===== config.mk =====
export PLATFORM = asap7
export DESIGN_NAME = i2c_codec_responder
export DESIGN_NICKNAME = d
export VERILOG_FILES = /design/src/rtl/i2c_codec_responder.sv
export SDC_FILE = /design/constraint.sdc
export NUM_CORES = 1
export LEC_CHECK = 0
export ABC_CLOCK_PERIOD_IN_PS = 585
export BUFFER_PORTS_ARGS = -buffer_cell BUFx2_ASAP7_75t_R
export CAP_MARGIN = 20
export CORE_ASPECT_RATIO = 0.8
export CORE_UTILIZATION = 57
export CORNER = WC
export DETAILED_ROUTE_END_ITERATION = 7
export GPL_ROUTABILITY_DRIVEN = 0
export PLACE_DENSITY = 0.78
export SLEW_MARGIN = 20
export SYNTH_ARGS = -nofsm -noshare
export SYNTH_HDL_FRONTEND = slang
export SYNTH_SLANG_ARGS = --single-unit

===== constraint.sdc =====
# times in ps, capacitances in fF
create_clock -name i_clk -period 585 [get_ports i_clk]
set_input_delay 58.5 -clock i_clk [delete_from_list [all_inputs] [get_ports i_clk]]
set_output_delay 58.5 -clock i_clk [all_outputs]
set_load 2 [all_outputs]

===== src/rtl/i2c_codec_responder.sv =====
// i2c_codec_responder: WM8731-style I2C write target that ACKs 3-byte frames and strobes each register write.
module i2c_codec_responder #(
   parameter logic [6:0] DEV_ADDR    = 7'h1A,
   parameter int         SYNC_STAGES = 2
) (
   input  logic       i_clk,
   input  logic       i_rst,
   input  logic       i_sclk,
   input  logic       i_sdat,
   output logic       o_sdat_oe,
   output logic       o_reg_valid,
   output logic [6:0] o_reg_addr,
   output logic [8:0] o_reg_data,
   output logic       o_busy,
   output logic       o_frame_err
);
   typedef enum logic [2:0] {IDLE, ADDR, ACK_A, BYTE1, ACK_1, BYTE2, ACK_2, WAIT_STOP} state_t;
   state_t state;
   logic [SYNC_STAGES:0] scl_q, sda_q;
   logic [7:0] sh, b1, b2, nxt;
   logic [2:0] cnt;
   logic extra, scl_c, scl_p, sda_c, sda_p, rise, fall, start, stop, rx_state, ack_state;
   assign scl_c = scl_q[SYNC_STAGES-1];
   assign scl_p = scl_q[SYNC_STAGES];
   assign sda_c = sda_q[SYNC_STAGES-1];
   assign sda_p = sda_q[SYNC_STAGES];
   assign rise  = !scl_p && scl_c;
   assign fall  = scl_p && !scl_c;
   assign start = scl_p && scl_c && sda_p && !sda_c;
   assign stop  = scl_p && scl_c && !sda_p && sda_c;
   assign rx_state  = state == ADDR || state == BYTE1 || state == BYTE2;
   assign ack_state = state == ACK_A || state == ACK_1 || state == ACK_2;
   assign nxt = {sh[6:0], sda_c};
   // Sync flops reset to the idle-bus level so reset release cannot fake a START/STOP
   always_ff @(posedge i_clk or posedge i_rst) begin
      if (i_rst) begin
         scl_q <= '1;
         sda_q <= '1;
      end else begin
         scl_q <= {scl_q[SYNC_STAGES-1:0], i_sclk};
         sda_q <= {sda_q[SYNC_STAGES-1:0], i_sdat};
      end
   end
   always_ff @(posedge i_clk or posedge i_rst) begin
      if (i_rst) begin
         state       <= IDLE;
         sh          <= '0;
         b1          <= '0;
         b2          <= '0;
         cnt         <= '0;
         extra       <= 1'b0;
         o_sdat_oe   <= 1'b0;
         o_reg_valid <= 1'b0;
         o_reg_addr  <= '0;
         o_reg_data  <= '0;
         o_busy      <= 1'b0;
         o_frame_err <= 1'b0;
      end else begin
         o_reg_valid <= 1'b0;
         o_frame_err <= 1'b0;
         if (start) begin
            state     <= ADDR;
            cnt       <= '0;
            sh        <= '0;
            extra     <= 1'b0;
            o_busy    <= 1'b1;
            o_sdat_oe <= 1'b0;
         end else if (stop) begin
            state     <= IDLE;
            cnt       <= '0;
            o_busy    <= 1'b0;
            o_sdat_oe <= 1'b0;
            if (state == WAIT_STOP && !extra) begin
               o_reg_valid <= 1'b1;
               o_reg_addr  <= b1[7:1];
               o_reg_data  <= {b1[0], b2};
            end else if (state != IDLE)
               o_frame_err <= 1'b1;
         end else if (rise && rx_state) begin
            sh  <= nxt;
            cnt <= cnt + 3'd1;
            if (cnt == 3'd7) begin
               if (state == ADDR) begin
                  state  <= (nxt == {DEV_ADDR, 1'b0}) ? ACK_A : IDLE;
                  o_busy <= nxt == {DEV_ADDR, 1'b0};
               end else if (state == BYTE1) begin
                  b1    <= nxt;
                  state <= ACK_1;
               end else begin
                  b2    <= nxt;
                  state <= ACK_2;
               end
            end
         end else if (rise && state == WAIT_STOP) begin
            // Only a full 8th bit marks an extra byte; the SCL rise ahead of STOP does not
            cnt <= cnt + 3'd1;
            if (cnt == 3'd7)
               extra <= 1'b1;
         end else if (fall && ack_state) begin
            o_sdat_oe <= !o_sdat_oe;
            if (o_sdat_oe)
               state <= (state == ACK_A) ? BYTE1 : (state == ACK_1) ? BYTE2 : WAIT_STOP;
         end
      end
   end
endmodule


==> results.md, run 1 <==
* Status: finished, final reports clean
* MaxCap Viol Count at 0
* YS warnings at 1
* CTS clk-pin slew, worst paths at 71 ps
* Pwr/cell area at 3382 nW/um^2
* Max Fclk at 1927 MHz
* Final hold violation count at 0
* Initial Util at 59.01%
* Setup TNS at 0 ps
* Worst reg2reg setup slack at 66 ps
* Post-synthesis compound-gate area fraction at 15.57%
* Final hold slack at 9.448 ps
* Hold Crit Class: in -> reg
* H-tree depth at 2
* Vias per cell at 6.108
* Avg Inst Size Synth at 0.1544 sq um
* IO buf count at 23
* Worst setup EP type: flip-flop
* Synth cell types at 29
* Final nets at 321
* Global-route wire length before repair at 901 um
* Placement Rows at 26
* Via count at 2,260
* FF/Latch Area at 21.23 sq um
* Boundary pin count at 24
* Netlist Area Pre-Place at 37.35 sq um
* M3 WL at 253 um
* Worst EP arrival at 579 ps
* Main combinational cell family by area after synthesis: simple AND/OR/NAND/NOR gates
* Share of cells above drive strength 1 at 28.62%
* R2R depth at 5
* Combinational fraction of design power at 20.6%
* Hold depth at 3
* Sequential share of the synthesized area at 56.83%
* Fillers at 346
* Residual DRC count at 0
* Worst vdd ir at 1103 uV
* Max Fanout on Critical Path at 16
* Xor/xnor share of the synthesized area at 0.4294%
* Initial drt markers at 32
* M4 WL at 53 um
* Post-DRT Antenna Nets at 0
* Adder-cell share of the synthesized area at 0%
* First-pass DRT Iterations at 4
* Period utilisation layout at 88.70%
* Seq pwr share at 52.2%
* Layout Cells excl Fill at 370
* Multi-input gate area at 12.57 sq um
* Die width at 11.05 um
* Clk sink count at 56
* Number of global-route vias before repair at 2,014
* DR WL/cell at 1.476 um
* Diodes inserted at 0
* Overflow after GRT at 0
* Area post-placement at 41.39 sq um
* Minimum clock period at 518.9 ps
* CTS buffer count at 5
* CTS Buffer Depth at 2
* Crit start category: flip-flop
* Clock Skews at 9.784 ps
* Post-cts gate resize count at 0
* Top post-synthesis cells by area: DFFASRHQNx1 57%, NAND2x1 9.6%, OA21x2 9.6%
* Final wirelength at 546 um
* Worst EP required at 645 ps
* FF+latch count, synth at 56
* Final Cell Area at 42.44 sq um
* Final slew viol count at 0
* CORE AREA at 63.31 sq um
* Leak Pwr at 416.0 nW
* Clock group share of total power at 27.2%
* Unrepaired setup endpoints after global routing: false
* Critical path type: reg -> reg
* Die ar. at 102.1 sq um
* Slew @ Worst Pin at 216.1 ps
* Sw Ratio at 33.96%
* Cells after DPL at 357
* Post-Syn Instances at 242
* Cell taking the most area after synthesis: DFFASRHQNx1
* Setup-failing EPs final at 0
* Simple-Gate Fraction of Synth Area at 17.64%
* Relative slew margins at 32.46%
* Top cell type's share of synthesized area at 56.83%
* HPWL Detailed at 391.2 um
* Die height at 9.240 um
* Largest net degree at the start of global routing at 36
* M2 wire length at 226 um
* Layout area overhead at 13.62%
* Clock latency on the worst-skew pair at 87 ps
* CTS Root Cell: BUFx2
* CTS tree: built
* Commonest cells after routing, fill and taps aside: 56 x DFFASRHQNx1, 56 x TIEHIx1, 41 x NAND2x1, 38 x INVx1, 38 x BUFx2
* GRT Util Overall at 6.786%
* Sw power at 0.04875 mW
* Int Pwr at 0.09437 mW
[worst paths after layout]
path	from	end
max	cnt[0]$_DFFE_PP0P_	b1[1]$_DFFE_PP0P_
min	i_sdat	sda_q[0]$_DFF_PP1_
max reg2reg	cnt[0]$_DFFE_PP0P_	b1[1]$_DFFE_PP0P_
min reg2reg	sda_q[0]$_DFF_PP1_	sda_q[1]$_DFF_PP1_
max in group asynchronous	i_rst	o_reg_data[6]$_DFFE_PP0P_
min in group asynchronous	i_rst	o_frame_err$_DFF_PP0_
[flip-flops by register name, summed over array words and instances (netlist names), 3 cells and up]
| register | flops |
|---|---|
| state | 3 |
| scl_q | 3 |
| sh | 7 |
| b1 | 8 |
| o_reg_addr | 7 |
| b2 | 8 |
| o_reg_data | 9 |
| sda_q | 3 |
| cnt | 3 |
[synthesized netlist by cell type]
master	count
OR4x1	3
OR5x1	2
BUFx2	10
OR2x2	3
OAI21x1	4
NOR2x2	1
INVx1	39
AO21x1	4
NOR3x1	1
AND4x1	2
BUFx3	3
BUFx6f	3
XOR2x2	1
OAI22x1	1
BUFx12f	1
AOI21x1	3
DFFASRHQNx1	56
TIEHIx1	1
OR3x1	5
OA211x2	7
NAND2x1	41
AND2x2	2
OR3x2	1
AND3x1	7
NOR2x1	3
OA21x2	35
AND3x2	1
BUFx4f	1
AO32x1	1
[metrics by stage]
step                total power [mW]  utilization [%]  setup slack (ps)
finish                        0.1435            67.04             66.13
floorplan                     0.1053                -             126.8
global placement              0.1050            65.38             95.97
global route                  0.1482            67.04             51.13
detailed placement            0.1056            65.38             82.77
CTS                           0.1436            67.04             68.78
[cell type report]
| type | count | share of cell area (%) |
|---|---|---|
| flip-flops and latches | 56 | 50.02 |
| multi-input cells | 128 | 29.61 |
| tie cells | 56 | 5.771 |
| repair buffers | 31 | 5.325 |
| inverters | 39 | 4.088 |
| well taps | 52 | 3.573 |
| clock buffers | 8 | 1.615 |
[power groups by stage]
stage / sequential [mW] / combinational, mW / clock (mW)
floorplan: 0.0759 / 0.0294 / 0
detailed placement: 0.0768 / 0.0288 / 0
global route: 0.0754 / 0.0313 / 0.0415
global placement: 0.0766 / 0.0284 / 0
CTS: 0.0749 / 0.0294 / 0.0394
finish: 0.0749 / 0.0295 / 0.0391
[critical path: stages, from the launching register on]
cell and delay (ps):
DFFASRHQNx1 131, OR2x2 54, OR5x1 89, OR4x1 133, NAND2x1 42, OA21x2 39
[timing repair]
| action | in CTS | in global routing |
|---|---|---|
| hold endpoints to repair | 23 | 0 |
| setup endpoints to repair | 0 | 0 |
| setup buffers | 0 | 0 |
| hold buffers | 5 | 0 |
[layer usage]
| metal | track usage [%] | part of all wire [%] |
|---|---|---|
| M5 | 2.369 | 2.4 |
| M4 | 2.078 | 9.7 |
| M2 | 17.36 | 41 |
| M3 | 11.90 | 46 |
| M6 | 0 | 0 |
| M7 | 0 | 0 |
[cell families (layout without fill, tap and decap cells)]
group,Yosys count,count (layout)
DFF,56,56
xor gates and xnor gates,1,1
buffers and inverters,57,78
AOI/OAI and AO/OA,55,55
other,1,56
and+or+nand+nor,72,72
Note: power is estimated with default switching activity, not from simulation.
==> run 2: changes to the inputs <==
--- a/config.mk
+++ b/config.mk
@@ -5,7 +5,7 @@
 export SDC_FILE = /design/constraint.sdc
 export NUM_CORES = 1
 export LEC_CHECK = 0
-export ABC_CLOCK_PERIOD_IN_PS = 585
+export ABC_CLOCK_PERIOD_IN_PS = 640
 export BUFFER_PORTS_ARGS = -buffer_cell BUFx2_ASAP7_75t_R
 export CAP_MARGIN = 20
 export CORE_ASPECT_RATIO = 0.8
@@ -13,6 +13,7 @@
 export CORNER = WC
 export DETAILED_ROUTE_END_ITERATION = 7
 export GPL_ROUTABILITY_DRIVEN = 0
+export MAX_ROUTING_LAYER = M5
 export PLACE_DENSITY = 0.78
 export SLEW_MARGIN = 20
 export SYNTH_ARGS = -nofsm -noshare
==> constraint.sdc (replaced) <==
# times in ps, capacitances in fF
create_clock -name i_clk -period 640 [get_ports i_clk]
set_input_delay 64 -clock i_clk [delete_from_list [all_inputs] [get_ports i_clk]]
set_output_delay 64 -clock i_clk [all_outputs]
set_load 2 [all_outputs]
==> results.md, run 2 (synthesis results as in run 1) <==
* Status: finished, final reports clean
* Worst EP arrival at 586 ps (+7 ps)
* Post-DRT Antenna Nets at 0 (unchanged)
* Multi-input gate area at 12.57 sq um (unchanged)
* Crit start category: flip-flop
* CTS Root Cell: BUFx2
* CTS Buffer Depth at 2 (unchanged)
* Diodes inserted at 0 (unchanged)
* HPWL Detailed at 403.8 um (+3.2%)
* Max Fclk at 1907 MHz (-1.1%)
* Initial drt markers at 33 (+3.1%)
* M2 wire length at 232 um (+2.7%)
* First-pass DRT Iterations at 4 (unchanged)
* Crit path cell chain: OR2x2 -> OR5x1 -> OR4x1 -> NAND2x1 -> OA21x2
* Unrepaired setup endpoints after global routing: false
* CTS tree: built
* Share of cells above drive strength 1 at 28.16% (-0.45 points)
* Period utilisation layout at 81.95% (-6.8 points)
* Post-CTS setup buffer count at 0 (unchanged)
* Worst EP required at 701 ps (+56 ps)
* Setup TNS at 0 ps (unchanged)
* CTS clk-pin slew, worst paths at 72 ps (about the same)
* Global-route wire length before repair at 931 um (+3.3%)
* IO buf count at 23 (unchanged)
* Clock latency on the worst-skew pair at 88 ps (about the same)
* Clock Skews at 9.552 ps (-0.2316 ps)
* CTS buffer count at 5 (unchanged)
* Relative slew margins at 30.49% (-2.0 points)
* Via count at 2,275 (+0.66%)
* Slowest stage delay, CP at 136 ps (+3 ps)
* FF/Latch Area at 21.23 sq um (unchanged)
* Largest net degree at the start of global routing at 35 (-2.8%)
* Setup-failing EPs final at 0 (unchanged)
* Delay-heaviest family, CP: simple AND/OR/NAND/NOR gates
* CORE AREA at 63.31 sq um (unchanged)
* Max Fanout on Critical Path at 16 (unchanged)
* Placement Rows at 26 (unchanged)
* MaxCap Viol Count at 0 (unchanged)
* Die height at 9.240 um (unchanged)
* Final nets at 319 (-0.62%)
* Leak Pwr at 414.0 nW (-0.49%)
* H-tree depth at 2 (unchanged)
* Hold Crit Class: in -> reg
* Fillers at 342 (-1.2%)
* Critical path type: reg -> reg
* Worst vdd ir at 1226 uV (+11%)
* GRT Util Overall at 9.195% (+2.4 points)
* Critical path buffer and inverter count at 0 (unchanged)
* Die width at 11.05 um (unchanged)
* Biggest register: o_reg_data
* Post-route total power at 0.1332 mW (-7.2%)
* M3 WL at 252 um (-0.40%)
* Final wirelength at 556 um (+1.8%)
* Residual DRC count at 0 (unchanged)
* Overflow after GRT at 0 (unchanged)
* Pwr/cell area at 3146 nW/um^2 (-7.0%)
* Vias per cell at 6.182 (+1.2%)
* Slowest cell on crit path: OR4x1
* Boundary pin count at 24 (unchanged)
* Final hold violation count at 0 (unchanged)
* Commonest cells after routing, fill and taps aside: 56 x DFFASRHQNx1, 56 x TIEHIx1, 41 x NAND2x1, 38 x INVx1
* Clk sink count at 56 (unchanged)
* Top Registers: o_reg_data: 9 flops, b1: 8 flops, b2: 8 flops
* Worst setup EP type: flip-flop
* Slew @ Worst Pin at 222.4 ps (+6.327 ps)
* Number of global-route vias before repair at 1,997 (-0.84%)
* Minimum clock period at 524.5 ps (+5.580 ps)
* Die ar. at 102.1 sq um (unchanged)
* Final slew viol count at 0 (unchanged)
* Largest register FFs at 9 (unchanged)
* M4 WL at 60 um (+13%)
* Initial Util at 59.01% (unchanged)
* DR WL/cell at 1.511 um (+2.4%)
* Layout area overhead at 13.31%
==> run 2: final timing paths <==
path                                    start  slack (ps)  cells after the start                  to
max                        cnt[0]$_DFFE_PP0P_         116                      5   b1[0]$_DFFE_PP0P_
min                                    i_sclk          14                      3  scl_q[0]$_DFF_PP1_
min in group asynchronous               i_rst          27                      3  o_busy$_DFFE_PP0P_
min reg2reg                scl_q[0]$_DFF_PP1_          65                      1  scl_q[1]$_DFF_PP1_
max reg2reg                cnt[0]$_DFFE_PP0P_         116                      5   b1[0]$_DFFE_PP0P_
max in group asynchronous               i_rst         442                      4   b2[2]$_DFFE_PP0P_
==> run 2: final cells by class <==
cell class | count | share of cell area [%]
inverters | 39 | 4.099
clock buffers | 7 | 1.516
repair buffers | 29 | 4.995
clock inverters | 1 | 0.1722
multi-input cells | 128 | 29.69
well taps | 52 | 3.583
tie cells | 56 | 5.787
flip-flops and latches | 56 | 50.16
==> run 2: per-stage QoR <==
step	std cells	worst slack [ps]	instance area (sq um)	utilization (%)	hold WS, ps
2_1_floorplan	297	181.8	39.76	-	45.14
3_3_place_gp	355	131.5	41.25	65.15	67.53
3_5_place_dp	355	130.8	41.25	65.15	68.12
4_1_cts	367	116.1	42.25	66.74	1.309
5_1_grt	368	93.52	42.33	66.86	4.435
6_report	368	115.5	42.33	66.86	14.14
==> run 2: metal layers <==
metal | track usage, % | part of all wire, % | vias to the layer above
M7 | - | 0 | -
M6 | - | 0 | 0
M5 | 1.961 | 2.0 | 0
M4 | 2.275 | 11 | 15
M3 | 12.50 | 45 | 134
M2 | 18.34 | 42 | 1273
M1 | - | - | 853
==> run 2: where the power goes <==
| group | switching, mW | internal (mW) | leakage [nW] |
|---|---|---|---|
| Combinational | 0.0149 | 0.0119 | 292 |
| Clock | 0.0240 | 0.0132 | 11.0 |
| Sequential | 0.00708 | 0.0616 | 111 |
==> run 2: what timing repair did <==
action,4_1_cts,5_1_grt
hold buffers,4,1
resized for setup,0,0
hold endpoints to repair,2,13
==> run 2: worst reg2reg max path: cells and delay by family (launching register included) <==
kind	cells	stage delay, ps
and+or+nand+nor	4	327
DFF	1	132
AOI/OAI and AO/OA	1	39
==> run 3: changes to the inputs <==
--- a/config.mk
+++ b/config.mk
@@ -5,16 +5,16 @@
 export SDC_FILE = /design/constraint.sdc
 export NUM_CORES = 1
 export LEC_CHECK = 0
-export ABC_CLOCK_PERIOD_IN_PS = 640
+export ABC_CLOCK_PERIOD_IN_PS = 470
 export BUFFER_PORTS_ARGS = -buffer_cell BUFx2_ASAP7_75t_R
 export CAP_MARGIN = 20
 export CORE_ASPECT_RATIO = 0.8
-export CORE_UTILIZATION = 57
+export CORE_UTILIZATION = 53
 export CORNER = WC
 export DETAILED_ROUTE_END_ITERATION = 7
 export GPL_ROUTABILITY_DRIVEN = 0
 export MAX_ROUTING_LAYER = M5
-export PLACE_DENSITY = 0.78
+export PLACE_DENSITY = 0.77
 export SLEW_MARGIN = 20
 export SYNTH_ARGS = -nofsm -noshare
 export SYNTH_HDL_FRONTEND = slang
==> constraint.sdc (replaced) <==
# times in ps, capacitances in fF
create_clock -name i_clk -period 470 [get_ports i_clk]
set_input_delay 47 -clock i_clk [delete_from_list [all_inputs] [get_ports i_clk]]
set_output_delay 47 -clock i_clk [all_outputs]
set_load 2 [all_outputs]
==> results.md, run 3 (synthesis results as in run 1) <==
* Max Fclk at 2175 MHz (+14%)
* Setup-failing EPs final at 0 (unchanged)
* CTS Root Cell: BUFx2
* Initial drt markers at 77 (+130%)
* Status: finished, final reports clean
* Share of cells above drive strength 1 at 31.00% (+2.8 points)
* Combinational fraction of design power at 22.2% (+1.8 points)
* Overflow after GRT at 0 (unchanged)
* Seq pwr share at 50.4% (-1.3 points)
* Residual DRC count at 0 (unchanged)
* Final Cell Area at 43.39 sq um (+2.5%)
* Worst EP required at 528 ps (-173 ps)
* Relative slew margins at 31.66% (+1.2 points)
* Pwr/cell area at 4190 nW/um^2 (+33%)
* Commonest cells after routing, fill and taps aside: 56 x DFFASRHQNx1, 56 x TIEHIx1, 44 x BUFx2, 41 x NAND2x1, 38 x INVx1
* Clock group share of total power at 27.4% (-0.6 points)
* Post-DRT Antenna Nets at 0 (unchanged)
* Multi-input gate area at 12.57 sq um (unchanged)
* Clock latency on the worst-skew pair at 86 ps (-2 ps)
* Number of global-route vias before repair at 2,048 (+2.6%)
* GRT Util Overall at 8.750% (-0.45 points)
* Minimum clock period at 459.7 ps (-64.74 ps)
* Clock Skews at 10.94 ps (+1.383 ps)
* Area post-placement at 42.17 sq um (+2.2%)
* Post-route total power at 0.1818 mW (+37%)
* DR WL/cell at 1.480 um (-2.0%)
* Max Fanout on Critical Path at 16 (unchanged)
* Hold_sp: i_sdat
* HPWL Detailed at 406.7 um (+0.72%)
* Final hold violation count at 0 (unchanged)
* H-tree depth at 2 (unchanged)
* Leak Pwr at 435.2 nW (+5.1%)
* Die ar. at 108.3 sq um (+6.0%)
* Slowest cell on crit path: DFFASRHQNx1
* Biggest register: o_reg_data
* Final wirelength at 567 um (+2.0%)
* IO buf count at 23 (unchanged)
* Slew @ Worst Pin at 218.7 ps (-3.741 ps)
* Final slew viol count at 0 (unchanged)
* Crit path launch: cnt[1]$_DFFE_PP0P_
* CTS buffer count at 5 (unchanged)
* Via count at 2,332 (+2.5%)
* Sw Ratio at 34.04% (-0.52 points)
* Final nets at 332 (+4.1%)
* Post-cts gate resize count at 0 (unchanged)
* Layout area overhead at 16.16%
* CTS tree: built
* Clk sink count at 56 (unchanged)
* Vias per cell at 6.089 (-1.5%)
* Sw power at 0.06188 mW (+34%)
* Initial Util at 54.85% (-4.2 points)
* Critical path type: reg -> reg
* Int Pwr at 0.1195 mW (+38%)
* Crit start category: flip-flop
* Worst vdd ir at 1550 uV (+26%)
* MaxCap Viol Count at 0 (unchanged)
* Slowest stage delay, CP at 116 ps (-20 ps)
* CTS clk-pin slew, worst paths at 73 ps (about the same)
* First-pass DRT Iterations at 2 (-2)
* Die height at 9.509 um (+2.9%)
* Fillers at 368 (+7.6%)
* FF/Latch Area at 21.23 sq um (unchanged)
* Post-CTS setup buffer count at 0 (unchanged)
* Boundary pin count at 24 (unchanged)
* Crit path cell chain: OR2x2 -> OR5x1 -> OR4x1 -> BUFx3 -> NAND2x1 -> OA21x2
* Worst EP arrival at 518 ps (-68 ps)
* Final hold slack at 24.85 ps (+10.71 ps)
* Unrepaired setup endpoints after global routing: false
* Final core utilization at 63.71% (-3.1 points)
* Worst setup EP type: flip-flop
* Hold Crit Class: in -> reg
* CTS Buffer Depth at 2 (unchanged)
* Largest register FFs at 9 (unchanged)
* Diodes inserted at 0 (unchanged)
* # hold bufs at CTS at 6 (+2)
* CORE AREA at 68.10 sq um (+7.6%)
* Placement Rows at 27 (+3.8%)
* Largest net degree at the start of global routing at 47 (+34%)
* Die width at 11.39 um (+3.0%)
* Period utilisation layout at 97.81% (+16 points)
* Top Registers: o_reg_data: 9 flops, b1: 8 flops, b2: 8 flops
* FF-to-FF Start: cnt[1]$_DFFE_PP0P_
* Setup TNS at 0 ps (unchanged)
* Global-route wire length before repair at 927 um (-0.43%)
## run 3: changes by cell type in the layout (fill, tap and decap cells not counted)
cell and delta:
BUFx3 +4, BUFx2 +9
## run 3: final timing paths
kind                                        endpoint  slack [ps]  cells after the start
setup / recovery                   b1[5]$_DFFE_PP0P_          10                      6
hold / removal                    sda_q[0]$_DFF_PP1_          25                      4
setup reg to reg                   b1[5]$_DFFE_PP0P_          10                      6
hold reg to reg                   sda_q[1]$_DFF_PP1_          66                      1
max in group asynchronous          b2[7]$_DFFE_PP0P_         283                      4
min in group asynchronous  o_reg_addr[1]$_DFFE_PP0P_          29                      3
## run 3: per-stage QoR
step	std cells	setup slack (ps)
finish	383	10.29
global route	383	1.094
CTS	382	14.61
detailed placement	368	32.02
global placement	368	39.01
floorplan	297	11.77
## run 3: layout make-up
| type | count | share of cell area [%] |
|---|---|---|
| flip-flops and latches | 56 | 48.92 |
| multi-input cells | 128 | 28.97 |
| repair buffers | 42 | 7.191 |
| tie cells | 56 | 5.645 |
| inverters | 39 | 3.999 |
| well taps | 54 | 3.629 |
| clock buffers | 7 | 1.478 |
| clock inverters | 1 | 0.1680 |
## run 3: routing by layer
layer	vias to the layer above	part of all wire [%]	track usage (%)	wire length, um
M4	17	9.9	2.060	56
M2	1302	40	16.64	228
M1	879	-	-	-
M5	0	2.3	1.866	13
M6	0	0	-	0
M7	-	0	-	0
M3	134	47	12.57	267
## run 3: power by group through the flow
stage | logic (mW) | clock network (mW) | registers [mW]
floorplan | 0.0366 | 0 | 0.0944
CTS | 0.0399 | 0.0514 | 0.0916
finish | 0.0403 | 0.0498 | 0.0917
detailed placement | 0.0389 | 0 | 0.0940
global placement | 0.0387 | 0 | 0.0937
global route | 0.0423 | 0.0544 | 0.0924
## run 3: worst max-delay path: cells and delay by family, from the launching register on
family                 cells  cell delay (ps)
AO/OA/AOI/OAI              1               35
AND/OR/NAND/NOR            4              228
buffers and inverters      1               51
flip-flops                 1              116
